===== src/rtl/fabosc_pkg.sv =====
// Shared widths, helper functions and the per-channel divider state type for
// the fabric clock-enable generator.
package fabosc_pkg;

    localparam int DIV_W_DEF = 16;
    // Upper bound on DIV_W; the divider state is stored zero-extended to this.
    localparam int DIV_W_MAX = 32;

    typedef logic [DIV_W_MAX-1:0] div_max_t;

    typedef struct packed {
        div_max_t active;
        div_max_t pending;
        logic     pend_vld;
    } div_state_t;

    function automatic int ch_idx_w(input int n);
        return (n <= 1) ? 1 : $clog2(n);
    endfunction

    // Wide enough to hold XTL_WIN-1 for the window counter; also used for the edge counter.
    function automatic int mon_cnt_w(input int win);
        return (win <= 2) ? 1 : $clog2(win);
    endfunction

endpackage


===== src/rtl/fabosc_div_ch.sv =====
// One clock-enable channel: programmable modulo counter, pending divider
// register applied at terminal count, and the registered enable strobe.
module fabosc_div_ch
    import fabosc_pkg::*;
#(
    parameter int DIV_W     = DIV_W_DEF,
    parameter int RESET_DIV = 0
) (
    input  logic             clk_i,
    input  logic             rst_ni,
    input  logic             sync_i,
    input  logic             wr_i,
    input  logic [DIV_W-1:0] wr_div_i,
    output logic             clken_o
);

    localparam logic [DIV_W-1:0] RST_DIV = DIV_W'(RESET_DIV);

    div_state_t       st_q, st_d;
    logic [DIV_W-1:0] cnt_q, cnt_d;
    logic             clken_q, clken_d;
    div_max_t         wr_div_ext;
    logic             running;
    logic             term;

    always_comb begin
        st_d       = st_q;
        cnt_d      = cnt_q;
        clken_d    = 1'b0;
        wr_div_ext = div_max_t'(wr_div_i);
        running    = (st_q.active != '0);
        term       = running && (div_max_t'(cnt_q) == st_q.active - div_max_t'(1));

        // SYNC and an idle channel share one path: a write (or a leftover
        // pending value) takes effect at once and the phase restarts at 0.
        if (sync_i || !running) begin
            if (wr_i) begin
                st_d.active = wr_div_ext;
            end else if (st_q.pend_vld) begin
                st_d.active = st_q.pending;
            end
            st_d.pend_vld = 1'b0;
            cnt_d         = '0;
        end else begin
            clken_d = term;
            if (term) begin
                cnt_d = '0;
                if (st_q.pend_vld) begin
                    st_d.active   = st_q.pending;
                    st_d.pend_vld = 1'b0;
                end
            end else begin
                cnt_d = cnt_q + DIV_W'(1);
            end
            // A write landing on the terminal cycle queues behind the value applied now.
            if (wr_i) begin
                st_d.pending  = wr_div_ext;
                st_d.pend_vld = 1'b1;
            end
        end
    end

    always_ff @(posedge clk_i or negedge rst_ni) begin
        if (!rst_ni) begin
            st_q    <= '{active: div_max_t'(RST_DIV), pending: '0, pend_vld: 1'b0};
            cnt_q   <= '0;
            clken_q <= 1'b0;
        end else begin
            st_q    <= st_d;
            cnt_q   <= cnt_d;
            clken_q <= clken_d;
        end
    end

    assign clken_o = clken_q;

endmodule


===== src/rtl/fabosc_clken_gen.sv =====
// Multi-channel clock-enable generator on the RC-oscillator fabric clock.
// Define FABOSC_XTL_MON_EN to build the crystal-oscillator frequency monitor.
module fabosc_clken_gen
    import fabosc_pkg::*;
#(
    parameter int  NUM_CH    = 4,
    parameter int  DIV_W     = DIV_W_DEF,
    parameter int  RESET_DIV = 0,
    parameter int  XTL_WIN   = 50000,
    parameter int  XTL_MIN   = 180,
    parameter int  XTL_MAX   = 220,
    localparam int CH_W      = ch_idx_w(NUM_CH)
) (
    input  logic              CLK,
    input  logic              RESETN,
    input  logic              SYNC,
    input  logic              WR_EN,
    input  logic [CH_W-1:0]   WR_CH,
    input  logic [DIV_W-1:0]  WR_DIV,
    output logic              WR_ERR,
    output logic [NUM_CH-1:0] CLKEN,
    input  logic              XTL,
    output logic              XTL_OK
);

    localparam int CH_SPAN = 1 << CH_W;

    logic [NUM_CH-1:0] wr_sel;
    logic              wr_ch_bad;
    logic              wr_err_q, wr_err_d;
    logic              xtl_ok_q, xtl_ok_d;

    // Out-of-range indices only exist when NUM_CH is not a power of two.
    if (CH_SPAN > NUM_CH) begin : g_err_chk
        assign wr_ch_bad = (int'(WR_CH) >= NUM_CH);
    end else begin : g_err_none
        assign wr_ch_bad = 1'b0;
    end

    assign wr_err_d = WR_EN & wr_ch_bad;

    always_ff @(posedge CLK or negedge RESETN) begin
        if (!RESETN) begin
            wr_err_q <= 1'b0;
        end else begin
            wr_err_q <= wr_err_d;
        end
    end

    for (genvar gi = 0; gi < NUM_CH; gi++) begin : g_ch
        assign wr_sel[gi] = WR_EN && (int'(WR_CH) == gi);

        fabosc_div_ch #(
            .DIV_W     (DIV_W),
            .RESET_DIV (RESET_DIV)
        ) u_ch (
            .clk_i    (CLK),
            .rst_ni   (RESETN),
            .sync_i   (SYNC),
            .wr_i     (wr_sel[gi]),
            .wr_div_i (WR_DIV),
            .clken_o  (CLKEN[gi])
        );
    end

`ifdef FABOSC_XTL_MON_EN
    localparam int MON_W = mon_cnt_w(XTL_WIN);

    logic             xtl_meta_q, xtl_sync_q, xtl_prev_q;
    logic             xtl_rise;
    logic             win_end;
    logic [MON_W-1:0] win_cnt_q, win_cnt_d;
    logic [MON_W-1:0] edge_cnt_q, edge_cnt_d;
    logic [MON_W-1:0] edge_sum;

    always_comb begin
        xtl_rise   = xtl_sync_q & ~xtl_prev_q;
        win_end    = (win_cnt_q == MON_W'(XTL_WIN - 1));
        // The edge seen on the window's last cycle still belongs to that window.
        edge_sum   = (xtl_rise && (edge_cnt_q != '1)) ? edge_cnt_q + MON_W'(1) : edge_cnt_q;
        win_cnt_d  = win_end ? '0 : win_cnt_q + MON_W'(1);
        edge_cnt_d = win_end ? '0 : edge_sum;
        xtl_ok_d   = xtl_ok_q;
        if (win_end) begin
            xtl_ok_d = (int'(edge_sum) >= XTL_MIN) && (int'(edge_sum) <= XTL_MAX);
        end
    end

    always_ff @(posedge CLK or negedge RESETN) begin
        if (!RESETN) begin
            xtl_meta_q <= 1'b0;
            xtl_sync_q <= 1'b0;
            xtl_prev_q <= 1'b0;
            win_cnt_q  <= '0;
            edge_cnt_q <= '0;
            xtl_ok_q   <= 1'b0;
        end else begin
            xtl_meta_q <= XTL;
            xtl_sync_q <= xtl_meta_q;
            xtl_prev_q <= xtl_sync_q;
            win_cnt_q  <= win_cnt_d;
            edge_cnt_q <= edge_cnt_d;
            xtl_ok_q   <= xtl_ok_d;
        end
    end
`else
    logic          unused_xtl;
    localparam int unused_xtl_cfg = XTL_WIN + XTL_MIN + XTL_MAX;

    assign unused_xtl = XTL;
    assign xtl_ok_d   = 1'b1;

    // Monitor absent: report OK from the first clock after reset.
    always_ff @(posedge CLK or negedge RESETN) begin
        if (!RESETN) begin
            xtl_ok_q <= 1'b0;
        end else begin
            xtl_ok_q <= xtl_ok_d;
        end
    end
`endif

    assign WR_ERR = wr_err_q;
    assign XTL_OK = xtl_ok_q;

endmodule

===== config.mk =====
export PLATFORM = ihp-sg13g2
export DESIGN_NAME = fabosc_clken_gen
export DESIGN_NICKNAME = d
export VERILOG_FILES = /design/src/rtl/fabosc_pkg.sv /design/src/rtl/fabosc_div_ch.sv /design/src/rtl/fabosc_clken_gen.sv
export SDC_FILE = /design/constraint.sdc
export NUM_CORES = 1
export LEC_CHECK = 0
export ABC_AREA = 1
export BUFFER_PORTS_ARGS = -buffer_cell sg13g2_buf_2
export CAP_MARGIN = 25
export CORE_MARGIN = 20
export CORE_UTILIZATION = 60
export DETAILED_ROUTE_END_ITERATION = 7
export GPL_ROUTABILITY_DRIVEN = 0
export PLACE_DENSITY = 0.8
export SYNTH_ARGS = -nofsm -noshare
export SYNTH_HDL_FRONTEND = slang
export SYNTH_SLANG_ARGS = --single-unit

===== constraint.sdc =====
create_clock -name CLK -period 2.82 [get_ports CLK]
set_input_delay 0.141 -clock CLK [delete_from_list [all_inputs] [get_ports CLK]]
set_output_delay 0.141 -clock CLK [all_outputs]
set_load 0.005 [all_outputs]

==> results of run 1 <==
## repair_timing
action                                  4_1_cts  5_1_grt
hold buffers                                  1        0
endpoints found under the setup margin        0       37
setup buffers                                 0        3
endpoints found under the hold margin         1        0
## final cells by class
class,count,area (µm²),area share (%)
Clock inverter,1,5.44,0.0196
Inverter,157,856,3.09
Sequential cell,265,13000,46.8
Clock buffer,50,2070,7.48
Multi-Input combinational cell,1222,10500,37.9
Timing Repair Buffer,168,1280,4.63
Tie cell,2,14.5,0.0524
## routing by layer
metal	global-route usage, %	routed length, µm
Metal5	0	0
Metal4	0.0433	1320
Metal3	13.3	16700
Metal2	23.3	22500
## report_power, final
part / switching [mW] / internal, mW
Clock: 1.12 / 2.34
Combinational: 3.19 / 1.81
Sequential: 0.377 / 6.17
Total: 4.68 / 10.3
## registers in the layout, indices dropped and copies added (netlist names)
| name | count |
|---|---|
| g_ch.u_ch.clken_o | 4 |
| g_ch.u_ch.st_q | 196 |
| XTL_OK | 1 |
| g_ch.u_ch.cnt_q | 64 |
## layout by cell type (no fill, tap or decap), drive strengths merged
cell         count
nand2          459
nor4             7
xnor2           36
tielo            1
dlygate4sd3      1
nand4           15
nand3b           5
nor2           171
o21ai          120
or2              1
nor2b           17
nor3            86
dfrbpq         265
nand2b          32
nand3          188
inv            158
a21oi           25
xor2             6
tiehi            1
and2            54
buf            217
## path summary, 6_finish.rpt
kind	cells after the start	endpoint
worst max-delay path	15	g_ch[3].u_ch.st_q[36]$_DFFE_PN0P_
worst min-delay path	1	g_ch[3].u_ch.st_q[2]$_DFFE_PN0P_
worst max register to register	15	g_ch[3].u_ch.st_q[36]$_DFFE_PN0P_
worst min register to register	2	g_ch[3].u_ch.st_q[51]$_DFFE_PN0P_
max in group asynchronous	5	g_ch[0].u_ch.cnt_q[10]$_DFF_PN0_
min in group CLK	5	g_ch[3].u_ch.st_q[33]$_DFFE_PN0P_
## kinds of logic after synthesis
| group | share of synthesized area [%] |
|---|---|
| flops | 51.5 |
| simple gates | 34.0 |
| buf+inv | 6.80 |
| xor+xnor | 2.42 |
| compound gates | 5.22 |
| other cells | 0.0576 |
## through the flow
step / util (%) / power, mW / hold slack (ps)
floorplan: - / 10.6 / 197
global placement: 62.5 / 11.2 / 258
detailed placement: 62.5 / 11.4 / 261
CTS: 67.6 / 14.9 / 88.1
global route: 67.7 / 15.8 / 78.8
finish: 67.7 / 15.0 / 102
==> results by group, run 1 <==
Yosys
  – Synth area leader: dfrbpq_1
  – Yosys cell types: 29
  – Synth area leaders: dfrbpq_1 51%, nand2_1 12%, nand3_1 6.8%, nor2_1 4.8%, o21ai_1 4.3%
  – Main flop type after synthesis: dfrbpq_1
  – Yosys warning total: 1
  – Seq cells post-synth: 265
  – Net Count, Synth: 1754
  – Area share of the largest cell type after synthesis: 51.5%
  – Syn_area_per_cell: 14.6 µm²
  – Sequential share of the synthesized area: 51.5%
  – Synth cell count leaders: 406 x nand2_1, 265 x dfrbpq_1, 188 x nand3_1, 166 x nor2_1, 156 x inv_1
  – Most common cell in the synthesized netlist: nand2_1
  – Mapped Cells: 1731
  – Post-Synthesis Cell Area: 0.0252 mm²

Cells and area
  – Fill cells: 1917
  – Share of layout cells above drive strength 1: 7.83%
  – Area Overhead vs Synth: 9.92%
  – Non-filler cells, final: 1865
  – Antenna cells: 0
  – Nets@finish: 1882
  – Design area: 0.0277 mm²

Setup path
  – Worst R2R Start: g_ch[3].u_ch.st_q[34]$_DFFE_PN0P_
  – CP required: 3000 ps
  – Gate family responsible for the most delay along the worst path: simple AND/OR/NAND/NOR gates
  – CP max-delay cell: nand4_1
  – Crit path kind: register to register
  – CP Capture Type: register
  – Buffers & Inverters on Critical Path: 4
  – CP startpoint: g_ch[3].u_ch.st_q[34]$_DFFE_PN0P_
  – Startpoint types: register
  – Crit path max fanout: 8
  – Worst-path cell chain: nor2_2 -> nand4_1 -> nor3_2 -> nand4_1 -> nor3_2 -> nand4_1 -> inv_2 -> nand3_1 -> nand2_1 -> inv_1 -> nand2_1 -> buf_1 -> buf_1 -> nand3_1 -> nand2_2
  – CP arrival: 2730 ps
  – R2R Setup Slk: 270 ps
  – Cell mode on critical path: nand4_1
  – Max incr delay on CP: 260 ps

Clock tree
  – Max Root-Sink Buffers: 3
  – Htree depth: 3
  – Worst-path clk slew: 30 ps
  – Worst skew pair latency: 310 ps
  – Clk sinks: 265
  – CTS tree: done
  – CTS buffer count: 43
  – CTS resizes: 0
  – Clk Tree Root Cell: buf_8

Place
  – Placed cell count: 1810
  – Total placed instance area: 0.0256 mm²
  – DP Worst Slack: 165 ps
  – Hpwl dp: 30200 µm
  – PortBufs: 26

Run status
  – Status: finished, final reports clean

Power and ir drop
  – Lkg Pwr: 1000 nW
  – Peak supply drop: 21500 µV
  – Pwr per Cell Area: 541 mW/mm²

Timing
  – Min Tclk post-route: 2550 ps
  – Final Setup Violations: 0
  – Slew Viols, Final: 0
  – Normalized max-slew margin: 78.4%
  – Setup TNS: 0 ps
  – Slew @ Worst Pin: 543 ps
  – Final Hold Fails: 0
  – Fmax: 393 MHz
  – Setup ws final: 274 ps
  – Max-fanout violation count: 0
  – Unrepaired setup endpoints after global routing: no
  – Final setup skew: 7.89 ps
  – Crit share post-route: 90.3%

Floorplan
  – Rows: 53
  – Die ar.: 0.0600 mm²
  – Initial core utilization: 61.6%
  – Die Wd: 245 µm
  – Die span in y: 245 µm
  – Tap cells: 0
  – IO Pins: 29
  – Core ar.: 0.0410 mm²

Drt
  – WL final: 40500 µm
  – DRC: 0
  – Pre-antenna DRT Iters: 5
  – Antenna-violating nets left: 0
  – Routed wire length per instance: 21.7 µm
  – Via count: 11300
  – Iter 0 DRT Violations: 609
  – Routed vias/inst: 6.05

Flow run
  – Max_cap viols: 0

Global routing
  – All-layer global routing usage: 8.90%
  – Largest net degree at the start of global routing: 9
  – First-pass GRT wire length: 66600 µm
  – Number of global-route vias before repair: 11000
  – Gr ovfl total: 0
  – Antenna violations before repair: 0

Worst hold path
  – HP Class: primary input to async pin
No activity file was read; power rests on OpenSTA's default activity.
==> inputs of run 2 (changes only) <==
- ABC_AREA: 1 -> 0
- CTS_BUF_LIST: default -> sg13g2_buf_8
==> run 2 against run 1 <==
Synthesized area is 0.35% lower. Register-to-register slack better by 220 ps. Sequential power decreased by 7.8%. Power is 37% lower. Die area down 0.30%. Cell count fell by 22%. Critical endpoint is now g_ch[2].u_ch.st_q[48]$_DFFE_PN0P_.
==> results by group, run 2 <==
Cells and area
  – Max FFs per register: 196 (unchanged)
  – Share of layout cells above drive strength 1: 6.92% (-0.91 points)
  – Nets@finish: 1477 (-22%)
  – Design area: 0.0260 mm² (-6.0%)
  – Largest Register: g_ch.u_ch.st_q
  – Most frequent cells in the layout: 265 x dfrbpq_1, 108 x buf_1, 105 x nor2_1
  – Area Overhead vs Synth: 3.64%
  – Most common cell after layout, fill and taps aside: dfrbpq_1
  – Antenna cells: 0 (unchanged)
  – Fin util: 63.7% (-3.9 points)

Place
  – Hpwl dp: 29900 µm (-0.91%)
  – Total placed instance area: 0.0249 mm² (-2.9%)
  – PortBufs: 26 (unchanged)

Global routing
  – Largest net degree at the start of global routing: 9 (unchanged)
  – All-layer global routing usage: 8.90% (about the same)
  – Number of global-route vias before repair: 9920 (-9.6%)
  – First-pass GRT wire length: 63700 µm (-4.4%)
  – Gr ovfl total: 0 (unchanged)
  – Antenna violations before repair: 0 (unchanged)

Clock tree
  – Htree depth: 3 (unchanged)
  – Worst-path clk slew: 30 ps (about the same)
  – CTS resizes: 0 (unchanged)
  – Max Root-Sink Buffers: 3 (unchanged)
  – Postcts setup bufs: 0 (unchanged)
  – Clk Tree Root Cell: buf_8
  – CTS buffer count: 43 (unchanged)
  – Worst skew pair latency: 290 ps (-20 ps)
  – Clk sinks: 265 (unchanged)
  – Post-CTS Hold Fix Bufs: 0 (-1)
  – CTS tree: done

Yosys
  – Yosys cell types: 39 (+34%)
  – Area share of the largest cell type after synthesis: 51.7% (+0.19 points)
  – Seq cells post-synth: 265 (unchanged)
  – Syn_area_per_cell: 17.8 µm² (+22%)
  – Post-Synthesis Cell Area: 0.0251 mm² (-0.35%)
  – Mapped Cells: 1409 (-19%)
  – Net Count, Synth: 1432 (-18%)
  – Main flop type after synthesis: dfrbpq_1
  – Most common cell in the synthesized netlist: dfrbpq_1
  – Synth area leader: dfrbpq_1
  – Yosys warning total: 1 (unchanged)
  – Synth cell count leaders: 265 x dfrbpq_1, 105 x nor2_1, 98 x mux2_1, 86 x buf_1, 85 x o21ai_1
  – Sequential share of the synthesized area: 51.7% (+0.19 points)
  – Synth area leaders: dfrbpq_1 52%, mux2_1 7.1%, o21ai_1 3.1%, nor2_1 3.0%, xor2_1 2.9%

Floorplan
  – Die span in y: 245 µm (-0.15%)
  – Initial core utilization: 61.5% (-0.073 points)
  – Die ar.: 0.0598 mm² (-0.30%)
  – Die Wd: 245 µm (-0.15%)
  – Tap cells: 0 (unchanged)
  – IO Pins: 29 (unchanged)
  – Core ar.: 0.0409 mm² (-0.23%)
  – Rows: 53 (unchanged)

Power and ir drop
  – Switching share of power: 19.9% (-11 points)
  – Peak supply drop: 4900 µV (-77%)
  – Reg power frac: 64.1% (+20 points)
  – P_int: 7.55 mW (-27%)
  – Clock power share: 23.8% (+0.8 points)
  – Comb power frac: 12.2% (-21 points)
  – Lkg Pwr: 1080 nW (+7.7%)
  – Pwr per Cell Area: 362 mW/mm² (-33%)
  – Switching power: 1.88 mW (-60%)

Timing
  – Unrepaired setup endpoints after global routing: no
  – Fmax: 431 MHz (+9.6%)
  – Min Tclk post-route: 2320 ps (-224 ps)
  – Max-fanout violation count: 0 (unchanged)
  – Final setup skew: 9.04 ps (+1.16 ps)
  – Setup TNS: 0 ps (unchanged)
  – Slew @ Worst Pin: 451 ps (-91.4 ps)
  – Final Setup Violations: 0 (unchanged)
  – Crit share post-route: 82.4% (-7.9 points)
  – Final Hold Fails: 0 (unchanged)
  – Slew Viols, Final: 0 (unchanged)
  – Normalized max-slew margin: 82.0% (+3.6 points)

Drt
  – Routed wire length per instance: 27.6 µm (+27%)
  – Iter 0 DRT Violations: 573 (-5.9%)
  – Antenna-violating nets left: 0 (unchanged)
  – WL final: 40300 µm (-0.60%)
  – Via count: 9903 (-12%)
  – Routed vias/inst: 6.78 (+12%)
  – DRC: 0 (unchanged)
  – Pre-antenna DRT Iters: 5 (unchanged)

Run status
  – Status: finished, final reports clean

Setup path
  – Cell mode on critical path: mux2_1
  – Crit path kind: register to register
  – CP arrival: 2490 ps (-240 ps)
  – Gate family responsible for the most delay along the worst path: simple AND/OR/NAND/NOR gates
  – CP max-delay cell: nand4_1
  – Startpoint types: register
  – Crit path max fanout: 8 (unchanged)
  – CP Capture Type: register
  – Buffers & Inverters on Critical Path: 1 (-3)
  – Max incr delay on CP: 390 ps (+130 ps)
  – Worst-path cell chain: nor4_2 -> nand4_1 -> xnor2_1 -> a221oi_1 -> nor3_1 -> a21oi_2 -> buf_1 -> mux2_1 -> mux2_1
  – CP required: 2980 ps (-20 ps)

Flow run
  – Max_cap viols: 0 (unchanged)

Worst hold path
  – HP Class: primary input to register
==> run 2: changes by cell type after synthesis, sizes merged, moves of 35 or more <==
cell	previous run	this run
nor4	7	44
nor2	171	107
nand2	459	62
nor2b	17	63
a22oi	0	50
buf	85	138
nand3	188	32
and3	0	42
xor2	6	51
o21ai	120	85
nor3	86	29
inv	157	76
mux2	0	98
==> run 2: per-layer routing <==
metal / track usage (%) / up-vias / share of wire [%] / wire [µm]
Metal5: 0 / - / 0 / 0
Metal4: 0.0368 / 0 / 2.9 / 1150
Metal3: 14.2 / 232 / 44 / 17900
Metal2: 22.2 / 4556 / 53 / 21200
Metal1: - / 5115 / - / -
==> run 2: logic make-up after synthesis <==
group | count (synthesis) | synth area share (%)
compound gates | 204 | 8.36
xor+xnor | 101 | 5.84
buf+inv | 214 | 6.90
flops | 265 | 51.7
mux | 98 | 7.08
other cells | 2 | 0.0578
simple gates | 525 | 20.1
==> run 2: metrics by stage <==
step                hold slack (ps)  power (mW)  setup slack [ps]  instances
detailed placement              266        7.21               550       1409
CTS                             103        9.42               536       1460
finish                          120        9.43               497       1460
global route                    118        9.74               302       1460
floorplan                       238        6.94              1040       1409
global placement                264        7.15               649       1409
==> run 2: worst paths after layout <==
path	start	endpoint	slack, ps	cells past startpoint
setup / recovery	g_ch[2].u_ch.st_q[36]$_DFFE_PN0P_	g_ch[2].u_ch.st_q[48]$_DFFE_PN0P_	500	9
hold / removal	WR_DIV[13]	g_ch[1].u_ch.st_q[14]$_DFFE_PN0P_	120	3
setup reg to reg	g_ch[2].u_ch.st_q[36]$_DFFE_PN0P_	g_ch[2].u_ch.st_q[48]$_DFFE_PN0P_	500	9
hold reg to reg	g_ch[1].u_ch.st_q[59]$_DFFE_PN0P_	g_ch[1].u_ch.st_q[59]$_DFFE_PN0P_	270	1
max in group asynchronous	RESETN	g_ch[1].u_ch.cnt_q[9]$_DFF_PN0_	1800	5
min in group asynchronous	RESETN	g_ch[2].u_ch.st_q[39]$_DFFE_PN0P_	230	2
==> run 2: power groups by stage <==
stage                     clock [mW]  combinational, mW  sequential, mW
final                           2.24               1.15            6.04
after global routing            2.39               1.27            6.08
after CTS                       2.24               1.14            6.04
after detailed placement           0               1.13            6.08
after global placement             0               1.08            6.07
after floorplan                    0               1.04            5.90
==> run 2: area by class of cell <==
cell class	instances	area (µm²)
clock buffer	49	1160
sequential	265	13000
inverter	76	414
clock inverter	2	23.6
timing repair buffer	138	1060
multi-input combinational	928	10400
fill	1947	14800
tie	2	14.5
==> run 2: worst min-delay path: stages <==
cell and delay [ps]:
buf_2 120, nand2_1 60, o21ai_1 40
==> inputs of run 3 (changes only) <==
- CORE_UTILIZATION: 60 -> 57
- clock period: 2.82 -> 2.1 ns (I/O delays scaled with it)
==> run 3 against run 2 <==
Utilization decreased by 2.0 points. Routed wire length increased by 2.7%. Largest cell class unchanged. Sequential share of layout area decreased by 0.71 points. Worst hold slack got worse by 33 ps. Clock skew increased by 2.1 ps. Sequential cell count unchanged. Non-clock buffer count increased by 34. Highest routed layer is now Metal5. Cell area increased by 1.4%. Sequential power increased by 34%. Combinational power increased by 42%. Largest power group unchanged. Power increased by 35%.
==> results by group, run 3 (same netlist as run 2, synthesis figures left out) <==
Run status
  – Status: finished, final reports clean

Clock tree
  – Htree depth: 3 (unchanged)
  – Worst skew pair latency: 290 ps (about the same)
  – Clk sinks: 265 (unchanged)
  – Max Root-Sink Buffers: 3 (unchanged)
  – CTS buffer count: 43 (unchanged)
  – Worst-path clk slew: 30 ps (about the same)
  – Post-CTS Hold Fix Bufs: 0 (unchanged)
  – CTS tree: done
  – Clk Tree Root Cell: buf_8

Timing
  – Slew Viols, Final: 0 (unchanged)
  – Hold WS: 87.8 ps (-32.6 ps)
  – Normalized max-slew margin: 82.9% (+0.88 points)
  – Crit share post-route: 93.6% (+11 points)
  – Final setup skew: 11.1 ps (+2.07 ps)
  – Setup ws final: 135 ps (-363 ps)
  – Final Setup Violations: 0 (unchanged)
  – Slew @ Worst Pin: 429 ps (-22.1 ps)
  – Final Hold Fails: 0 (unchanged)
  – Fmax: 509 MHz (+18%)
  – Min Tclk post-route: 1970 ps (-357 ps)
  – Max-fanout violation count: 0 (unchanged)

Drt
  – Iter 0 DRT Violations: 697 (+22%)
  – Metal3 WL: 18100 µm (+0.78%)
  – Via count: 10100 (+2.3%)
  – Routed vias/inst: 6.78 (about the same)
  – Antenna-violating nets left: 0 (unchanged)
  – Metal4 Wirelength: 1400 µm (+21%)
  – DRC: 0 (unchanged)
  – WL final: 41400 µm (+2.7%)
  – Pre-antenna DRT Iters: 4 (-1)
  – Wl on Metal2: 21900 µm (+3.3%)
  – Routed wire length per instance: 27.7 µm (+0.39%)

Place
  – DP Worst Slack: 58.0 ps (-492 ps)
  – Hpwl dp: 30700 µm (+2.7%)
  – Total placed instance area: 0.0251 mm² (+0.94%)
  – Placed cell count: 1430 (+1.5%)
  – PortBufs: 26 (unchanged)

Power and ir drop
  – P_int: 10.2 mW (+35%)
  – Total power: 12.7 mW (+35%)
  – Lkg Pwr: 1180 nW (+9.7%)
  – Clock power share: 23.7% (about the same)
  – Reg power frac: 63.5% (-0.6 points)
  – Comb power frac: 12.8% (+0.6 points)
  – Pwr per Cell Area: 482 mW/mm² (+33%)
  – Peak supply drop: 5770 µV (+18%)
  – Switching share of power: 20.1% (+0.16 points)
  – Switching power: 2.56 mW (+36%)

Global routing
  – Grt Metal2 use: 21.8% (-0.38 points)
  – First-pass GRT wire length: 65500 µm (+3.0%)
  – GRT Max-Usage Layer: Metal2
  – Antenna violations before repair: 0 (unchanged)
  – Metal3 layer usage reported by global route: 13.6% (-0.61 points)
  – Gr ovfl total: 0 (unchanged)
  – Metal4 usage: 0.294% (+0.26 points)
  – Largest net degree at the start of global routing: 9 (unchanged)
  – Number of global-route vias before repair: 10100 (+2.0%)
  – All-layer global routing usage: 8.70% (-0.20 points)

Setup path
  – CP required: 2270 ps (-710 ps)
  – Startpoint types: register
  – CP arrival: 2140 ps (-350 ps)
  – Crit path kind: register to register
  – Crit path max fanout: 7 (-1)
  – CP Capture Type: register

Cells and area
  – Antenna cells: 0 (unchanged)
  – Share of layout cells above drive strength 1: 8.30% (+1.4 points)
  – Most frequent cells in the layout: 265 x dfrbpq_1, 126 x buf_1, 104 x nor2_1
  – Design area: 0.0264 mm² (+1.4%)
  – Largest Register: g_ch.u_ch.st_q
  – Max FFs per register: 196 (unchanged)
  – Area Overhead vs Synth: 5.14%
  – Nets@finish: 1511 (+2.3%)
  – Most common cell after layout, fill and taps aside: dfrbpq_1
  – Non-filler cells, final: 1494 (+2.3%)

Worst hold path
  – HP Class: primary input to async pin

Floorplan
  – IO Pins: 29 (unchanged)
  – Core ar.: 0.0428 mm² (+4.8%)
  – Die ar.: 0.0625 mm² (+4.4%)
  – Tap cells: 0 (unchanged)
  – Die span in y: 250 µm (+2.2%)
  – Initial core utilization: 58.7% (-2.8 points)
  – Die Wd: 250 µm (+2.2%)
  – Rows: 54 (+1.9%)

Flow run
  – Max_cap viols: 0 (unchanged)
[run 3: layout make-up]
type	count	area [µm²]
clock buffers	49	1160
clock inverters	2	23.6
fillers	2079	16400
inverters	76	414
multi-input cells	928	10400
flip-flops and latches	265	13000
tie cells	2	14.5
repair buffers	172	1390
[run 3: through the flow]
step	util [%]	TNS [ps]
6_report	61.7	0
2_1_floorplan	-	0
3_3_place_gp	58.6	0
5_1_grt	61.7	-697
3_5_place_dp	58.6	0
4_1_cts	61.4	0
[run 3: repair_timing]
| action | CTS | global route |
|---|---|---|
| setup buffers | 0 | 13 |
| resized for setup | 0 | 9 |
| endpoints found under the setup margin | 0 | 99 |
[run 3: final timing paths]
| kind | to | slack (ps) | start | cells after the start |
|---|---|---|---|---|
| setup / recovery | g_ch[2].u_ch.st_q[40]$_DFFE_PN0P_ | 130 | g_ch[2].u_ch.st_q[36]$_DFFE_PN0P_ | 10 |
| hold / removal | g_ch[3].u_ch.st_q[57]$_DFFE_PN0P_ | 90 | RESETN | 1 |
| setup reg to reg | g_ch[2].u_ch.st_q[40]$_DFFE_PN0P_ | 130 | g_ch[2].u_ch.st_q[36]$_DFFE_PN0P_ | 10 |
| hold reg to reg | g_ch[2].u_ch.st_q[50]$_DFFE_PN0P_ | 270 | g_ch[2].u_ch.st_q[50]$_DFFE_PN0P_ | 1 |
| max in group asynchronous | g_ch[0].u_ch.st_q[48]$_DFFE_PN0P_ | 1260 | RESETN | 4 |
| min in group CLK | g_ch[1].u_ch.st_q[14]$_DFFE_PN0P_ | 90 | WR_DIV[13] | 3 |
[run 3: power groups by stage]
stage                     sequential (mW)  clock, mW  combinational [mW]
after global placement               8.13          0                1.51
after floorplan                      7.92          0                1.40
after global routing                 8.15       3.21                1.79
final                                8.09       3.01                1.63
after CTS                            8.08       3.03                1.59
after detailed placement             8.15          0                1.58
[run 3: critical path, cell delays in order, from the launching register on]
cell	delay, ps
dfrbpq_1	190
nor4_2	230
buf_1	180
a221oi_1	100
nor4_1	260
nor4_1	110
and4_1	130
a21oi_2	180
buf_4	180
mux2_1	170
mux2_1	110
[run 3: layer usage]
layer / part of all wire [%] / up-vias
Metal4: 3.4 / 2
Metal1: - / 5200
Metal5: 0.0097 / -
Metal3: 44 / 250
Metal2: 53 / 4674
